$ cat src/rtl/fft_pkg.sv
// Shared FFT definitions: quarter-wave cosine table, clog2 helper,
// and the twiddle pair type.
package fft_pkg;

    localparam int TW_W_DEF = 9;
    localparam int QTAB_BITS = 16;
    localparam int QTAB_N = 64;

    typedef struct packed {
        logic signed [TW_W_DEF-1:0] w_r;
        logic signed [TW_W_DEF-1:0] w_i;
    } tw_t;

    function automatic int clog2(input int v);
        int r;
        r = 0;
        while ((1 << r) < v) r++;
        return r;
    endfunction

    // trunc(2^16 * cos(2*pi*k/64)), k = 0..16. Smaller N decimate this
    // table, and truncating it further by a right shift equals truncating
    // the exact product at the narrower scale.
    function automatic logic [QTAB_BITS:0] qtab(input logic [4:0] k);
        logic [QTAB_BITS:0] v;
        v = '0;
        case (k)
            5'd0:  v = 17'd65536;
            5'd1:  v = 17'd65220;
            5'd2:  v = 17'd64276;
            5'd3:  v = 17'd62714;
            5'd4:  v = 17'd60547;
            5'd5:  v = 17'd57797;
            5'd6:  v = 17'd54491;
            5'd7:  v = 17'd50660;
            5'd8:  v = 17'd46340;
            5'd9:  v = 17'd41575;
            5'd10: v = 17'd36409;
            5'd11: v = 17'd30893;
            5'd12: v = 17'd25079;
            5'd13: v = 17'd19024;
            5'd14: v = 17'd12785;
            5'd15: v = 17'd6423;
            default: v = 17'd0;
        endcase
        return v;
    endfunction

endpackage

$ cat src/rtl/twiddle_gen_if.sv
// Sample handshake into the twiddle generator and twiddle stream out.
interface twiddle_gen_if #(
    parameter int TW_W = 9
) ();
    logic                   start_i;
    logic                   valid_i;
    logic                   inverse_i;
    logic signed [TW_W-1:0] w_r;
    logic signed [TW_W-1:0] w_i;
    logic                   valid_o;
    logic                   last_o;

    modport master (
        output start_i, valid_i, inverse_i,
        input  w_r, w_i, valid_o, last_o
    );

    modport slave (
        input  start_i, valid_i, inverse_i,
        output w_r, w_i, valid_o, last_o
    );
endinterface

$ cat src/rtl/twiddle_qrom.sv
// Combinational quarter-wave lookup: index i -> cos[i], sin[i]
// at N_POINTS resolution and TW_W scale.
module twiddle_qrom
    import fft_pkg::*;
#(
    parameter int N_POINTS = 32,
    parameter int TW_W     = 9
) (
    input  logic [clog2(N_POINTS)-3:0] idx,
    output logic signed [TW_W-1:0]     cos_v,
    output logic signed [TW_W-1:0]     sin_v
);
    localparam int LOGN = clog2(N_POINTS);
    localparam int SH   = clog2(QTAB_N) - LOGN;
    localparam int SHR  = QTAB_BITS - (TW_W - 2);

    logic [4:0]         k;
    logic [4:0]         kc;
    logic [QTAB_BITS:0] cos_full;
    logic [QTAB_BITS:0] sin_full;

    always_comb begin
        k        = 5'(idx) << SH;
        kc       = 5'd16 - k;
        cos_full = qtab(k);
        sin_full = qtab(kc);
    end

    assign cos_v = TW_W'(cos_full >> SHR);
    assign sin_v = TW_W'(sin_full >> SHR);

endmodule

$ cat src/rtl/twiddle_gen.sv
// Twiddle generator for one MDC FFT stage: exponent schedule,
// quadrant symmetry and conjugate mode, latency 2.
module twiddle_gen
    import fft_pkg::*;
#(
    parameter int N_POINTS = 32,
    parameter int TW_W     = 9,
    parameter int STAGE    = 0
) (
    input  logic         clk,
    input  logic         rst_n,
    twiddle_gen_if.slave bus
);
    localparam int LOGN = clog2(N_POINTS);
    localparam int CW   = LOGN - 1;
    localparam int QW   = LOGN - 2;

    if (!(N_POINTS == 8 || N_POINTS == 16 ||
          N_POINTS == 32 || N_POINTS == 64)) begin : g_bad_n
        $error("twiddle_gen: unsupported N_POINTS %0d", N_POINTS);
    end
    if (STAGE < 0 || STAGE > LOGN - 2) begin : g_bad_stage
        $error("twiddle_gen: illegal STAGE %0d", STAGE);
    end
    if (TW_W < 3 || TW_W > QTAB_BITS + 2) begin : g_bad_w
        $error("twiddle_gen: unsupported TW_W %0d", TW_W);
    end

    logic [CW-1:0]          cnt;
    logic [CW-1:0]          cnt_use;
    logic [CW-1:0]          e;
    logic                   last;
    logic                   q_p1;
    logic [QW-1:0]          i_p1;
    logic                   inv_p1;
    logic                   valid_p1;
    logic                   last_p1;
    logic signed [TW_W-1:0] cos_v;
    logic signed [TW_W-1:0] sin_v;
    logic signed [TW_W-1:0] r_nx;
    logic signed [TW_W-1:0] i_nx;

    // (cnt mod L/2) << STAGE is exactly cnt << STAGE kept to CW bits
    always_comb begin
        cnt_use = bus.start_i ? '0 : cnt;
        e       = cnt_use << STAGE;
        last    = (cnt_use == CW'(N_POINTS / 2 - 1));
    end

    always_ff @(posedge clk or negedge rst_n) begin
        if (!rst_n) begin
            cnt <= '0;
        end else if (bus.start_i) begin
            cnt <= bus.valid_i ? CW'(1) : '0;
        end else if (bus.valid_i) begin
            cnt <= cnt + CW'(1);
        end
    end

    always_ff @(posedge clk or negedge rst_n) begin
        if (!rst_n) begin
            q_p1     <= 1'b0;
            i_p1     <= '0;
            inv_p1   <= 1'b0;
            valid_p1 <= 1'b0;
            last_p1  <= 1'b0;
        end else begin
            q_p1     <= e[CW-1];
            i_p1     <= e[CW-2:0];
            inv_p1   <= bus.inverse_i;
            valid_p1 <= bus.valid_i;
            last_p1  <= bus.valid_i & last;
        end
    end

    twiddle_qrom #(
        .N_POINTS(N_POINTS),
        .TW_W    (TW_W)
    ) u_qrom (
        .idx  (i_p1),
        .cos_v(cos_v),
        .sin_v(sin_v)
    );

    always_comb begin
        r_nx = cos_v;
        i_nx = -sin_v;
        unique case (1'b1)
            q_p1: begin
                r_nx = -sin_v;
                i_nx = -cos_v;
            end
            default: begin
                r_nx = cos_v;
                i_nx = -sin_v;
            end
        endcase
        if (inv_p1) i_nx = -i_nx;
    end

    always_ff @(posedge clk or negedge rst_n) begin
        if (!rst_n) begin
            bus.w_r     <= '0;
            bus.w_i     <= '0;
            bus.valid_o <= 1'b0;
            bus.last_o  <= 1'b0;
        end else begin
            if (valid_p1) begin
                bus.w_r <= r_nx;
                bus.w_i <= i_nx;
            end
            bus.valid_o <= valid_p1;
            bus.last_o  <= last_p1;
        end
    end

endmodule

$ cat src/flat_wrapper.sv
// flat-port wrapper written by rule: the top's interface ports become plain ports
module twiddle_gen_flat import fft_pkg::*;
#(
    parameter int N_POINTS = 32,
    parameter int TW_W     = 9,
    parameter int STAGE    = 0
)
  (clk, rst_n, bus_start_i, bus_valid_i, bus_inverse_i, bus_w_r, bus_w_i, bus_valid_o, bus_last_o);
  twiddle_gen_if #(.TW_W(TW_W)) bus_i ();
  input  logic clk;
  input  logic rst_n;
  input wire logic [$bits(bus_i.start_i)-1:0] bus_start_i;
  input wire logic [$bits(bus_i.valid_i)-1:0] bus_valid_i;
  input wire logic [$bits(bus_i.inverse_i)-1:0] bus_inverse_i;
  output wire logic [$bits(bus_i.w_r)-1:0] bus_w_r;
  output wire logic [$bits(bus_i.w_i)-1:0] bus_w_i;
  output wire logic [$bits(bus_i.valid_o)-1:0] bus_valid_o;
  output wire logic [$bits(bus_i.last_o)-1:0] bus_last_o;
  assign bus_i.start_i = bus_start_i;
  assign bus_i.valid_i = bus_valid_i;
  assign bus_i.inverse_i = bus_inverse_i;
  assign bus_w_r = bus_i.w_r;
  assign bus_w_i = bus_i.w_i;
  assign bus_valid_o = bus_i.valid_o;
  assign bus_last_o = bus_i.last_o;
  twiddle_gen #(.N_POINTS(N_POINTS), .TW_W(TW_W), .STAGE(STAGE)) u_core (.clk(clk), .rst_n(rst_n), .bus(bus_i));
endmodule
$ cat config.mk
export PLATFORM = ihp-sg13g2
export DESIGN_NAME = twiddle_gen_flat
export DESIGN_NICKNAME = d
export VERILOG_FILES = /design/src/rtl/fft_pkg.sv /design/src/rtl/twiddle_gen_if.sv /design/src/rtl/twiddle_qrom.sv /design/src/rtl/twiddle_gen.sv /design/src/flat_wrapper.sv
export SDC_FILE = /design/constraint.sdc
export NUM_CORES = 1
export LEC_CHECK = 0
export ABC_AREA = 1
export BUFFER_PORTS_ARGS = -buffer_cell sg13g2_buf_2
export CAP_MARGIN = 30
export CORE_UTILIZATION = 39
export DETAILED_ROUTE_END_ITERATION = 16
export GPL_TIMING_DRIVEN = 0
export PLACE_DENSITY = 0.64
export RECOVER_POWER = 25
export SYNTH_ARGS = -nofsm -noshare
export SYNTH_HDL_FRONTEND = slang
export SYNTH_SLANG_ARGS = --single-unit
$ cat constraint.sdc
create_clock -name clk -period 2.35 [get_ports clk]
set_input_delay 0.705 -clock clk [delete_from_list [all_inputs] [get_ports clk]]
set_output_delay 0.705 -clock clk [all_outputs]
set_load 0.05 [all_outputs]
==> impl_metrics.yaml, run 1 <==
timing:
  rsz0062_at_grt: "no"
  setup_violations: 0
  post-route-worst-setup-slack_ns: 1.01
  period_share_pct: 56.8
  drv_fanout: 0
  relSlewSlack_pct: 90.4
  hold_slack_ns: 0.195
  layout_min_cycle_time_ns: 1.34
  hold_viol: 0
  finalSetupTns_ns: 0
  worstMarginPinSlew_ns: 0.240
  clock.fmax_ghz: 0.749
  finClkSkew_ns: 0.00328
  slew_viol_final: 0
floorplan:
  ios: 25
  nWellTaps: 0
  initial_core_util_pct: 41.5
  die_area_sq_um: 14100
  die_h_um: 119
  row_count: 21
  chipWidth_um: 119
  core-area_sq_um: 6590
setup_path:
  worst_path_most_repeated_cell: "buf_1"
  worst_setup_path_start_kind: "input port"
  critical_path_buf_inv_count: 4
  path_cells: "buf_2 > buf_1 > buf_1 > buf_1"
  critPathSlowestCell: "buf_1"
  end_kind: "asynchronous set/reset pin"
  crit_type: "in2async"
  cp_data_required_time_ns: 2.39
  worstPathArrival_ns: 1.38
  max_stage_delay_ns: 0.26
  critPathTopFamily: "buffers and inverters"
  worstPathMaxFanout: 8
synthesis:
  syn_inst: 171
  synthMostInstantiatedCell: "dfrbpq_1"
  synthesis.area_sq_um: 2740
  synth_top_area_share_pct: 55.5
  synth_common_cells: "dfrbpq_1 (31), nand2_1 (25), inv_1 (24)"
  synth_top_area_cell: "dfrbpq_1"
  yosysUniqueCellTypes: 21
  yosys_warnings: 1
  synth_flop_cell: "dfrbpq_1"
  syn-num-nets: 176
  synthTopCellsByArea: "dfrbpq_1 (56%), nand2_1 (6.6%), a21oi_1 (5.3%)"
  post_synth.cell_area_avg_sq_um: 16.0
  synth-seq-area-share_pct: 55.5
  synth_seq_cells: 31
drt:
  drc_errors: 0
  drt-pass1-iter-count: 4
  drt_iter0_drc: 116
  drtAntennaViolNets: 0
  routed_via_density: 5.74
  wl_per_cell_um: 21.4
  wirelength_mm: 4.58
  vias: 1229
pwr:
  clockPowerShare_pct: 21.4
  p_int_mw: 0.963
  cellPowerDensity_nw_per_um2: 389
  combPwrFrac_pct: 14.7
  switching_share_pct: 21.3
  vdd_drop_max_v: 0.00285
  p_switching_mw: 0.260
  power.total_mw: 1.22
  seq_power_share_pct: 63.9
  p_leak_nw: 226
clock_network:
  root_buffer: "buf_4"
  clk_pin_slew_worst_paths_ns: 0.04
  cts_max_path_buffers: 2
  cts_sinks: 31
  cts_tree: "done"
  numCtsBuffers: 9
  post-cts-setup-buffer-count: 0
  htreeDepth: 3
  post_cts_resized: 0
  clk_latency_ns: 0.22
  hold_buffers: 0
placement:
  pre_cts_ws_ns: 0.770
  placedInstanceArea_sq_um: 3020
  port_buffers: 24
  routabilityCongestion: 0.455
  place_hpwl_mm: 3.50
global_routing:
  grt.metal3_usage_pct: 7.65
  top_usage_layer: "Metal2"
  metal2_usage_pct: 12.5
  gr-total-overflow: 0
  grt_pass1_vias: 1294
  grt_pass1_wl_mm: 7.42
  use_metal4_pct: 0
  globalRouteTotalUtil_pct: 4.88
  antenna_found_initial: 0
  grt_start_max_net_pins: 9
worst_hold_path:
  hp-class: "reg2reg"
finish:
  drive_gt1_share_pct: 21.0
  stdcell_area_sq_um: 3150
  n_antenna_cell: 0
  syn_to_final_growth_pct: 15.1
  final_nets: 220
run:
  maxCapViolations: 0
outcome:
  status: "finished, final reports clean"
==> cell families after synthesis <==
| logic type | share of synthesized area (%) |
|---|---|
| xor gates and xnor gates | 2.65 |
| DFF | 55.5 |
| AOI/OAI and AO/OA | 12.3 |
| buffers and inverters | 8.89 |
| and+or+nand+nor | 20.6 |
==> power by group through the flow <==
stage | clock network [mW] | registers, mW | logic [mW]
after floorplan | 0 | 0.847 | 0.0653
after global placement | 0 | 0.788 | 0.178
after detailed placement | 0 | 0.789 | 0.183
after CTS | 0.269 | 0.782 | 0.183
after global routing | 0.291 | 0.785 | 0.197
final | 0.262 | 0.781 | 0.180
==> worst reg2reg max path: stages (launching register included) <==
cell      delay (ns)
dfrbpq_1        0.21
buf_16          0.09
buf_1           0.14
nor2_1          0.20
nor2_2          0.08
nand2_2         0.04
nand2_2         0.07
nand2_2         0.06
nand2_2         0.06
nand2_2         0.03
nand3_1         0.06
nand2_1         0.04
==> state kept, by name, indices dropped and copies added (netlist names) <==
register / count
u_core.valid_p1: 1
u_core.bus.w_i: 9
u_core.inv_p1: 1
u_core.q_p1: 1
u_core.bus.last_o: 1
u_core.last_p1: 1
u_core.cnt: 4
u_core.i_p1: 3
u_core.bus.valid_o: 1
u_core.bus.w_r: 9
==> cell type report <==
cell class | instances | area (sq um)
flip-flops and latches | 31 | 1520
clock buffers | 9 | 131
fillers | 409 | 3440
plain buffers | 5 | 98.0
repair buffers | 33 | 279
clock inverters | 1 | 5.44
multi-input cells | 109 | 971
inverters | 26 | 145
==> path summary, 6_finish.rpt <==
kind | end | cells after the start | slack, ns | start
hold / removal | u_core.bus.last_o | 0 | 0.20 | u_core.last_p1
max in group clk | bus_w_i[2] | 1 | 1.09 | u_core.bus.w_i[2]
setup / recovery | u_core.i_p1[2] | 4 | 1.01 | rst_n
hold reg to reg | u_core.bus.last_o | 0 | 0.20 | u_core.last_p1
setup reg to reg | u_core.bus.w_i[3] | 11 | 1.16 | u_core.i_p1[0]
min in group asynchronous | u_core.bus.w_r[7] | 2 | 0.78 | rst_n
==> layer usage <==
metal / share of wire (%) / wire length, um / vias up
Metal1: - / - / 657
Metal4: 2.1 / 98 / 0
Metal2: 55 / 2500 / 550
Metal3: 43 / 1980 / 22
Metal5: 0 / 0 / -
==> cell usage in the layout, fill, tap and decap left out, types with 2 or more instances in the layout <==
| cell type | instances |
|---|---|
| dfrbpq_1 | 31 |
| nor2_1 | 20 |
| o21ai_1 | 11 |
| nand2_2 | 8 |
| nor3_1 | 6 |
| a21oi_1 | 16 |
| inv_1 | 25 |
| nand2_1 | 25 |
| buf_4 | 10 |
| buf_1 | 13 |
| nor2b_1 | 3 |
| a22oi_1 | 6 |
| nand3_1 | 6 |
| xnor2_1 | 2 |
| xor2_1 | 3 |
| buf_2 | 22 |
| inv_2 | 2 |
==> per-stage QoR <==
step / std cells / util (%)
after floorplan: 171 / -
after global placement: 195 / 44.8
after detailed placement: 204 / 45.8
after CTS: 214 / 47.9
after global routing: 214 / 47.8
final: 214 / 47.8
No activity file was read; power rests on OpenSTA's default activity.
==> run 2, diff against run 1 <==
Clock period 2.35 ns to 1.3 ns, I/O delays scaled along.
==> impl_metrics.yaml, run 2 (synthesized netlist as in run 1, its figures left out) <==
outcome:
  status: "finished, final reports clean"
timing:
  drv_fanout: 0
  relSlewSlack_pct: 90.4
  post-route-worst-setup-slack_ns: 0.166
  rsz0062_at_grt: "no"
  setup_violations: 0
  clock.fmax_ghz: 0.882
  period_share_pct: 87.2
  worstMarginPinSlew_ns: 0.240
  hold_viol: 0
  layout_min_cycle_time_ns: 1.13
  slew_viol_final: 0
  finClkSkew_ns: 0.00326
  finalSetupTns_ns: 0
pwr:
  power.total_mw: 2.21
  cellPowerDensity_nw_per_um2: 702
  p_leak_nw: 226
  vdd_drop_max_v: 0.00515
floorplan:
  ios: 25
  nWellTaps: 0
  die_h_um: 119
  row_count: 21
  core-area_sq_um: 6590
  chipWidth_um: 119
  die_area_sq_um: 14100
  initial_core_util_pct: 41.5
finish:
  final_common_cell: "dfrbpq_1"
  final_nets: 220
  syn_to_final_growth_pct: 15.2
  largestRegisters: "u_core.bus.w_i (9), u_core.bus.w_r (9), u_core.cnt (4)"
  n_antenna_cell: 0
  final_cell_mix: "dfrbpq_1 (31), inv_1 (25), nand2_1 (25)"
  drive_gt1_share_pct: 21.5
clock_network:
  cts_max_path_buffers: 2
  htreeDepth: 3
  clk_latency_ns: 0.22
  root_buffer: "buf_4"
  clk_pin_slew_worst_paths_ns: 0.04
  cts_sinks: 31
  numCtsBuffers: 9
  hold_buffers: 0
  cts_tree: "done"
  post-cts-setup-buffer-count: 0
  post_cts_resized: 0
global_routing:
  gr-total-overflow: 0
  antenna_found_initial: 0
  globalRouteTotalUtil_pct: 4.88
  grt_start_max_net_pins: 9
  grt_pass1_vias: 1294
  grt_pass1_wl_mm: 7.42
placement:
  routabilityCongestion: 0.455
  port_buffers: 24
  pre_cts_ws_ns: 0.0353
  place_hpwl_mm: 3.50
drt:
  drt-pass1-iter-count: 4
  routed_via_density: 5.75
  drc_errors: 0
  drtAntennaViolNets: 0
  drt_iter0_drc: 113
  wirelength_mm: 4.57
  vias: 1230
  wl_per_cell_um: 21.4
worst_hold_path:
  holdCritStartpoint: "u_core.last_p1"
  hp-class: "reg2reg"
  hold_depth: 0
  min_to: "u_core.bus.last_o"
setup_path:
  worstSetupStartpoint: "u_core.i_p1[0]"
  worst_setup_path_start_kind: "register"
  cp_data_required_time_ns: 1.41
  r2r_end: "u_core.bus.w_i[3]"
  reg2regPathDepth: 11
  worstPathArrival_ns: 1.24
  end_kind: "register"
  reg2reg_slack_ns: 0.17
  worstPathMaxFanout: 8
  crit_type: "reg2reg"
  r2r_start: "u_core.i_p1[0]"
run:
  maxCapViolations: 0
[run 2: changes by cell type in the layout (fill, tap and decap cells not counted)]
| cell | previous run | this run |
|---|---|---|
| nor2_1 | 20 | 19 |
| nor2_2 | 1 | 2 |
[run 2: worst max-delay path, stage by stage (launching register included)]
cell,delay (ns)
dfrbpq_1,0.22
buf_16,0.10
buf_1,0.17
nor2_2,0.11
nor2_2,0.08
nand2_2,0.05
nand2_2,0.05
nand2_2,0.07
nand2_2,0.05
nand2_2,0.04
nand3_1,0.04
nand2_1,0.05
[run 2: metrics by stage]
stage,util [%],cell area [sq um],std cells,hold slack (ns)
floorplan,-,2740,171,0.184
global placement,44.8,2950,195,0.185
detailed placement,45.8,3020,204,0.186
CTS,47.9,3160,214,0.195
global route,47.8,3150,214,0.205
finish,47.8,3150,214,0.195
[run 2: report_power, final]
part | internal (mW) | switching (mW)
combinational | 0.104 | 0.222
sequential | 1.38 | 0.0304
clock | 0.254 | 0.218
[run 2: worst max-delay path by stage]
stage,slack (ns),cells after the start,to
after global routing,0.09,11,u_core.bus.w_i[3]
after detailed placement,0.04,4,u_core.cnt[2]
after global placement,0.30,1,u_core.bus.w_r[6]
after CTS,0.17,11,u_core.bus.w_i[3]
final,0.17,11,u_core.bus.w_i[3]
after floorplan,0.43,5,u_core.bus.w_i[1]
[run 2: routing by layer]
| layer | vias up | routed length, um | track usage [%] |
|---|---|---|---|
| Metal1 | 657 | - | - |
| Metal4 | 0 | 88 | 0 |
| Metal5 | - | 0 | 0 |
| Metal2 | 552 | 2490 | 12.5 |
| Metal3 | 21 | 1990 | 7.65 |
[run 2: layout make-up]
cell class | count | area [sq um]
Inverter | 26 | 145
Fill cell | 408 | 3440
Sequential cell | 31 | 1520
Clock buffer | 9 | 131
Multi-Input combinational cell | 109 | 974
Buffer | 5 | 98.0
Clock inverter | 1 | 5.44
Timing Repair Buffer | 33 | 279
